`src/rtl/program_memory_pkg.sv`:
```
// Shared types and constants for the 4-bit CPU program store.
// Optional feature macro: PROG_MEM_CHECKSUM_EN (adds the CHECK state).
package program_memory_pkg;

    localparam int PROG_DEPTH = 16;
    localparam int ADDR_W     = 4;
    localparam int DATA_W     = 8;

    typedef logic [ADDR_W-1:0] addr_t;
    typedef logic [DATA_W-1:0] data_t;

    typedef enum logic [1:0] {
        HALT  = 2'd0,
        LOAD  = 2'd1,
        CHECK = 2'd2,
        RUN   = 2'd3
    } prog_state_e;

    // Running program checksum: plain 8-bit sum, wraps modulo 256.
    function automatic data_t checksum_add(input data_t acc, input data_t b);
        return acc + b;
    endfunction

endpackage

```
`src/rtl/prog_mem_array.sv`:
```
// DEPTH x WORD_W register file: synchronous write, synchronous clear,
// asynchronous (combinational) read.
module prog_mem_array
    import program_memory_pkg::*;
#(
    parameter int DEPTH  = PROG_DEPTH,
    parameter int WORD_W = DATA_W,
    parameter int AW     = $clog2(DEPTH)
) (
    input  logic              clk_i,
    input  logic              clr_i,
    input  logic              we_i,
    input  logic [AW-1:0]     waddr_i,
    input  logic [WORD_W-1:0] wdata_i,
    input  logic [AW-1:0]     raddr_i,
    output logic [WORD_W-1:0] rdata_o
);

    logic [WORD_W-1:0] mem_q [DEPTH];

    // Storage update: clear wins over write so reset always wipes the program.
    always_ff @(posedge clk_i) begin
        if (clr_i) begin
            for (int i = 0; i < DEPTH; i++) begin
                mem_q[i] <= {WORD_W{1'b0}};
            end
        end else if (we_i) begin
            mem_q[waddr_i] <= wdata_i;
        end
    end

    assign rdata_o = mem_q[raddr_i];

endmodule

```
`src/rtl/program_memory.sv`:
```
// Instruction store and byte-stream loader for the 4-bit CPU.
// Holds the CPU in reset (cpu_run=0) while a program is being loaded.
// Optional feature macro: PROG_MEM_CHECKSUM_EN -- a trailing checksum byte
// is compared against the modulo-256 sum of the program bytes.
module program_memory
    import program_memory_pkg::*;
#(
    parameter int DEPTH  = PROG_DEPTH,
    parameter int WORD_W = DATA_W
) (
    input  logic        clock,
    input  logic        reset,
    input  addr_t       addr,
    output data_t       data,
    output logic        cpu_run,
    input  logic        load_start,
    input  logic        load_valid,
    output logic        load_ready,
    input  logic [7:0]  load_data,
    input  logic        load_last,
    output logic [4:0]  load_count,
    output logic        load_error
);

    localparam addr_t ADDR_LAST = addr_t'(DEPTH - 1);

    prog_state_e state_q, state_d;
    addr_t       ptr_q, ptr_d;
    logic [4:0]  count_q, count_d;
    logic        run_q;
    logic        ready_q;
    logic        hs_s;
    logic        we_s;
    data_t       rdata_s;
`ifdef PROG_MEM_CHECKSUM_EN
    data_t       sum_q, sum_d;
    logic        err_q, err_d;
`endif

    // The handshake uses the registered ready, so valid never reaches ready.
    assign hs_s = load_valid & ready_q;

    prog_mem_array #(
        .DEPTH  (DEPTH),
        .WORD_W (WORD_W)
    ) u_array (
        .clk_i   (clock),
        .clr_i   (~reset),
        .we_i    (we_s),
        .waddr_i (ptr_q),
        .wdata_i (load_data),
        .raddr_i (addr),
        .rdata_o (rdata_s)
    );

    // State and datapath registers; reset returns to an empty, halted store.
    always_ff @(posedge clock) begin
        if (!reset) begin
            state_q <= HALT;
            ptr_q   <= 4'd0;
            count_q <= 5'd0;
            run_q   <= 1'b0;
            ready_q <= 1'b0;
`ifdef PROG_MEM_CHECKSUM_EN
            sum_q   <= 8'd0;
            err_q   <= 1'b0;
`endif
        end else begin
            state_q <= state_d;
            ptr_q   <= ptr_d;
            count_q <= count_d;
            run_q   <= (state_d == RUN);
            ready_q <= (state_d == LOAD) || (state_d == CHECK);
`ifdef PROG_MEM_CHECKSUM_EN
            sum_q   <= sum_d;
            err_q   <= err_d;
`endif
        end
    end

    // Next-state decision: restart beats a same-cycle handshake.
    always_comb begin
        state_d = state_q;
        case (state_q)
            HALT, RUN: begin
                if (load_start) begin
                    state_d = LOAD;
                end else begin
                    state_d = state_q;
                end
            end
            LOAD: begin
                if (load_start) begin
                    state_d = LOAD;
                end else if (hs_s && (load_last || (ptr_q == ADDR_LAST))) begin
`ifdef PROG_MEM_CHECKSUM_EN
                    state_d = CHECK;
`else
                    state_d = RUN;
`endif
                end else begin
                    state_d = LOAD;
                end
            end
            CHECK: begin
`ifdef PROG_MEM_CHECKSUM_EN
                if (load_start) begin
                    state_d = LOAD;
                end else if (hs_s) begin
                    state_d = (load_data == sum_q) ? RUN : HALT;
                end else begin
                    state_d = CHECK;
                end
`else
                state_d = HALT;
`endif
            end
            default: state_d = HALT;
        endcase
    end

    // Datapath controls: memory write, pointer/count/checksum updates.
    always_comb begin
        we_s    = 1'b0;
        ptr_d   = ptr_q;
        count_d = count_q;
`ifdef PROG_MEM_CHECKSUM_EN
        sum_d   = sum_q;
        err_d   = err_q;
`endif
        case (state_q)
            HALT, RUN, CHECK: begin
                if (load_start) begin
                    ptr_d   = 4'd0;
                    count_d = 5'd0;
`ifdef PROG_MEM_CHECKSUM_EN
                    sum_d   = 8'd0;
                    err_d   = 1'b0;
                end else if ((state_q == CHECK) && hs_s && (load_data != sum_q)) begin
                    err_d   = 1'b1;
`endif
                end else begin
                    ptr_d   = ptr_q;
                end
            end
            LOAD: begin
                if (load_start) begin
                    ptr_d   = 4'd0;
                    count_d = 5'd0;
`ifdef PROG_MEM_CHECKSUM_EN
                    sum_d   = 8'd0;
`endif
                end else if (hs_s) begin
                    we_s    = 1'b1;
                    ptr_d   = ptr_q + 4'd1;
                    count_d = count_q + 5'd1;
`ifdef PROG_MEM_CHECKSUM_EN
                    sum_d   = checksum_add(sum_q, load_data);
`endif
                end else begin
                    we_s    = 1'b0;
                end
            end
            default: begin
                we_s = 1'b0;
            end
        endcase
    end

    // Fetch port is blanked while a program is in flight.
    always_comb begin
        if ((state_q == LOAD) || (state_q == CHECK)) begin
            data = 8'h00;
        end else begin
            data = rdata_s;
        end
    end

    assign cpu_run    = run_q;
    assign load_ready = ready_q;
    assign load_count = count_q;
`ifdef PROG_MEM_CHECKSUM_EN
    assign load_error = err_q;
`else
    assign load_error = 1'b0;
`endif

endmodule

```
`config.mk`:
```
export PLATFORM = ihp-sg13g2
export DESIGN_NAME = program_memory
export DESIGN_NICKNAME = d
export VERILOG_FILES = /design/src/rtl/program_memory_pkg.sv /design/src/rtl/prog_mem_array.sv /design/src/rtl/program_memory.sv
export SDC_FILE = /design/constraint.sdc
export NUM_CORES = 1
export LEC_CHECK = 0
export BUFFER_PORTS_ARGS = -buffer_cell sg13g2_buf_2
export CORE_AREA = 18 18 231 191
export DETAILED_ROUTE_END_ITERATION = 10
export DIE_AREA = 0 0 249 209
export SETUP_SLACK_MARGIN = 0.1
export SYNTH_ARGS = -nofsm -noshare
export SYNTH_HDL_FRONTEND = slang
export SYNTH_SLANG_ARGS = --single-unit
```
`constraint.sdc`:
```
create_clock -name clock -period 1.4 [get_ports clock]
set_input_delay 0.07 -clock clock [delete_from_list [all_inputs] [get_ports clock]]
set_output_delay 0.07 -clock clock [all_outputs]
set_load 0.01 [all_outputs]
```
==> flow_summary_export.csv <==
group,metric,value,unit
outcome,status,"complete, but fails checks",
outcome,violations,"fanout limit, setup timing",
drt,vias_per_cell,5.65,
setup_path,cp.arrival,1.38,ns
setup_path,reg2reg_depth,9,
global_routing,grt_pass1_wl,38.1,mm
setup_path,cp-endpoint,"data[6]",
drt,wire_per_inst,25.4,um
place,place_ws,-0.0228,ns
drt,drt_iter0_markers,212,
setup_path,reg2reg_to,"u_array.mem_q[2][3]",
global_routing,use_metal2,14.1,%
logic_synthesis,ys_ff_latch,140,
logic_synthesis,synth-seq-area-share,55.0,%
setup_path,timing.critical_path.from,"state_q[0]",
sta,fmax,688,MHz
place,dp_cells,847,
sta,tns,-0.238,ns
global_routing,use_metal4,0.0988,%
setup_path,r2r_slack,0.12,ns
clock_network,cts_max_level,5,
sta,rsz0062_at_grt,"true",
floorplan,start_util,34.5,%
sta,worstMarginPinSlew,0.245,ns
final_layout,final_layout_size_suffix_gt1_share,17.1,%
setup_path,r2r_start,"state_q[1]",
global_routing,track_usage,6.21,%
final_layout,layout.nets,968,
global_routing,top_usage_layer,"Metal2",
global_routing,grt_max_degree,17,
setup_path,end_kind,"output pin",
final_layout,fillers,2144,
logic_synthesis,synth_area,12500,um2
final_layout,utilization,45.2,%
sta,fanout_violations,1,
floorplan,coreArea,36200,um2
drt,routed_wl,24.4,mm
sta,finClkSkew,0.00808,ns
drt,post-route-drc-count,0,
place,hpwl,17.8,mm
global_routing,antenna_found_initial,0,
sta,maxSlewViolCount,0,
clock_network,clkLatencyLatePin,0.36,ns
setup_path,crit_type,"register to output pin",
sta,setup-violations-final,6,
floorplan,fp-row-count,45,
clock_network,cts_buffers,49,
global_routing,grt-ovfl-total,0,
setup_path,worst_ep_required_time,1.33,ns
sta,fin_crit_sh,104,%
drt,ant_nets,0,
floorplan,dieArea,52000,um2
setup_path,crit_fanout,8,
logic_synthesis,ys.warnings.count,1,
setup_path,start_kind,"register",
sta,setup_ws,-0.0545,ns
clock_network,clk_pin_slew_worst_paths,0.03,ns
power_and_ir_drop,power_density,657,nW/um2
logic_synthesis,synth_top_flop_cell,"dfrbpq_1",
global_routing,grtUsagemetal3,10.9,%
flow_run,maxCapViolCount,0,
global_routing,first_global_vias,5698,
clock_network,cts_num_sinks,140,
sta,finalCriticalPeriod,1.45,ns
sta,relSlewSlack,90.2,%
drt,dr.pass1.iters,4,
clock_network,cts_tree,"built",
place,io_buffers,31,
drt,routed-via-count,5429,
power_and_ir_drop,p_leak,1340,nW
final_layout,area_delta_synth_final,31.0,%
floorplan,io_pins,33,
floorplan,die_h,209,um
logic_synthesis,synth.distinct_cells,31,
logic_synthesis,syn_avg_cell_area,19.1,um2
sta,finalHoldViolations,0,
final_layout,n_antenna_cell,0,
final_layout,fin_cells,961,
place,globalplace.congestion,0.477,
hold_path,hold_class,"input port to register",
clock_network,clock_path_buffers,3,
floorplan,tap_cells,0,
power_and_ir_drop,peakVddDrop,0.0142,V
clock_network,clockRootBuffer,"buf_8",
floorplan,fp.dieW,249,um
logic_synthesis,synth_cells,654,
==> how the worst min path moves through the flow <==
stage | start | to | depth (start not counted)
after floorplan | load_data[0] | u_array.mem_q[12][0] | 2
after global placement | load_start | load_ready | 3
after detailed placement | u_array.mem_q[6][0] | u_array.mem_q[6][0] | 2
after CTS | load_last | state_q[1] | 4
after global routing | load_last | state_q[1] | 4
final | load_last | state_q[1] | 4
==> cells in the mapped netlist (all sizes together) (3+ instances only) <==
cell    number  share of area (%)
mux4        30                9.2
nor2b        6               0.44
nand3       95                6.9
buf         71                6.0
nand2       88                5.2
xnor2        5               0.58
a221oi       6               0.70
o21ai      134                9.7
mux2         4               0.58
and2         4               0.29
a21oi        7               0.51
dfrbpq     140                 55
nor2        15               0.87
a22oi        9               0.78
and4         3               0.35
nand2b       8               0.67
inv         13               0.57
nand4        3               0.26
xor2         5               0.58
==> cell families after synthesis <==
group | synth area share [%]
AO/OA/AOI/OAI | 11.8
XOR/XNOR | 1.16
buffers and inverters | 6.56
flip-flops | 55.0
multiplexers | 9.74
other | 0.116
AND/OR/NAND/NOR | 15.6
==> cell type report <==
type,instances,area (um2),share of cell area (%)
multi-input cells,428,4820,29.5
clock buffers,49,1500,9.20
clock inverters,12,65.3,0.400
flip-flops and latches,140,6860,42.0
inverters,13,70.8,0.433
tie cells,141,1020,6.26
repair buffers,178,2000,12.2
==> cell usage in the layout (no fill, tap or decap) <==
cell | Yosys | final
a21o_1 | 1 | 1
a21oi_1 | 7 | 3
a21oi_2 | 0 | 4
a221oi_1 | 6 | 6
a22oi_1 | 9 | 9
and2_1 | 4 | 3
and2_2 | 0 | 1
and3_2 | 0 | 2
and4_2 | 0 | 3
buf_1 | 31 | 75
buf_16 | 0 | 16
buf_2 | 19 | 54
buf_4 | 16 | 13
buf_8 | 5 | 59
dfrbpq_1 | 140 | 138
dfrbpq_2 | 0 | 2
dlygate4sd3_1 | 0 | 10
inv_1 | 13 | 25
mux2_1 | 4 | 4
mux4_1 | 30 | 30
nand2_1 | 84 | 84
nand2_2 | 4 | 4
nand2b_1 | 6 | 6
nand2b_2 | 2 | 2
nand3_1 | 95 | 95
nand4_1 | 3 | 3
nor2_1 | 15 | 14
nor2_2 | 0 | 1
nor2b_1 | 6 | 5
nor2b_2 | 0 | 1
nor3_1 | 1 | 1
nor3_2 | 1 | 1
nor4_2 | 1 | 1
o21ai_1 | 134 | 134
tiehi | 1 | 140
tielo | 1 | 1
xnor2_1 | 5 | 5
xor2_1 | 5 | 5
==> timing repair <==
action,4_1_cts,5_1_grt
setup buffers,8,35
hold buffers,10,0
endpoints found under the setup margin,88,121
resized for setup,22,50
hold endpoints to repair,58,0
pin swaps,8,6
==> power breakdown <==
part / switching, mW / internal [mW]
registers: 0.00298 / 5.43
logic: 0.224 / 0.183
clock network: 1.49 / 3.41
total: 1.72 / 9.02
==> sequential cells by signal, indices dropped and copies added (netlist names) <==
name	count
load_count	5
ptr_q	4
u_array.mem_q	128
load_ready	1
state_q	2
==> per-layer routing <==
metal | share of wire (%) | up-vias | routed length (um)
Metal4 | 1.2 | 4 | 289
Metal5 | 0.13 | - | 31
Metal1 | - | 2927 | -
Metal3 | 47 | 63 | 11400
Metal2 | 52 | 2435 | 12700
==> critical path, cell delays in order, from the launching register on <==
cell and delay [ns]:
dfrbpq_2 0.19, xnor2_1 0.09, buf_2 0.11, buf_1 0.08
nor2b_2 0.13, buf_8 0.11, a22oi_1 0.10, a21oi_2 0.11
buf_2 0.11
==> through the flow <==
stage                     total power [mW]  hold slack (ns)  area (um2)
after floorplan                       5.73            0.166       13500
after global placement                5.84            0.269       13900
after detailed placement              5.84            0.280       13900
after CTS                             10.8           0.0123       15800
after global routing                  11.0           0.0165       16300
final                                 10.7           0.0296       16300
(Power assumes the default switching activity.)
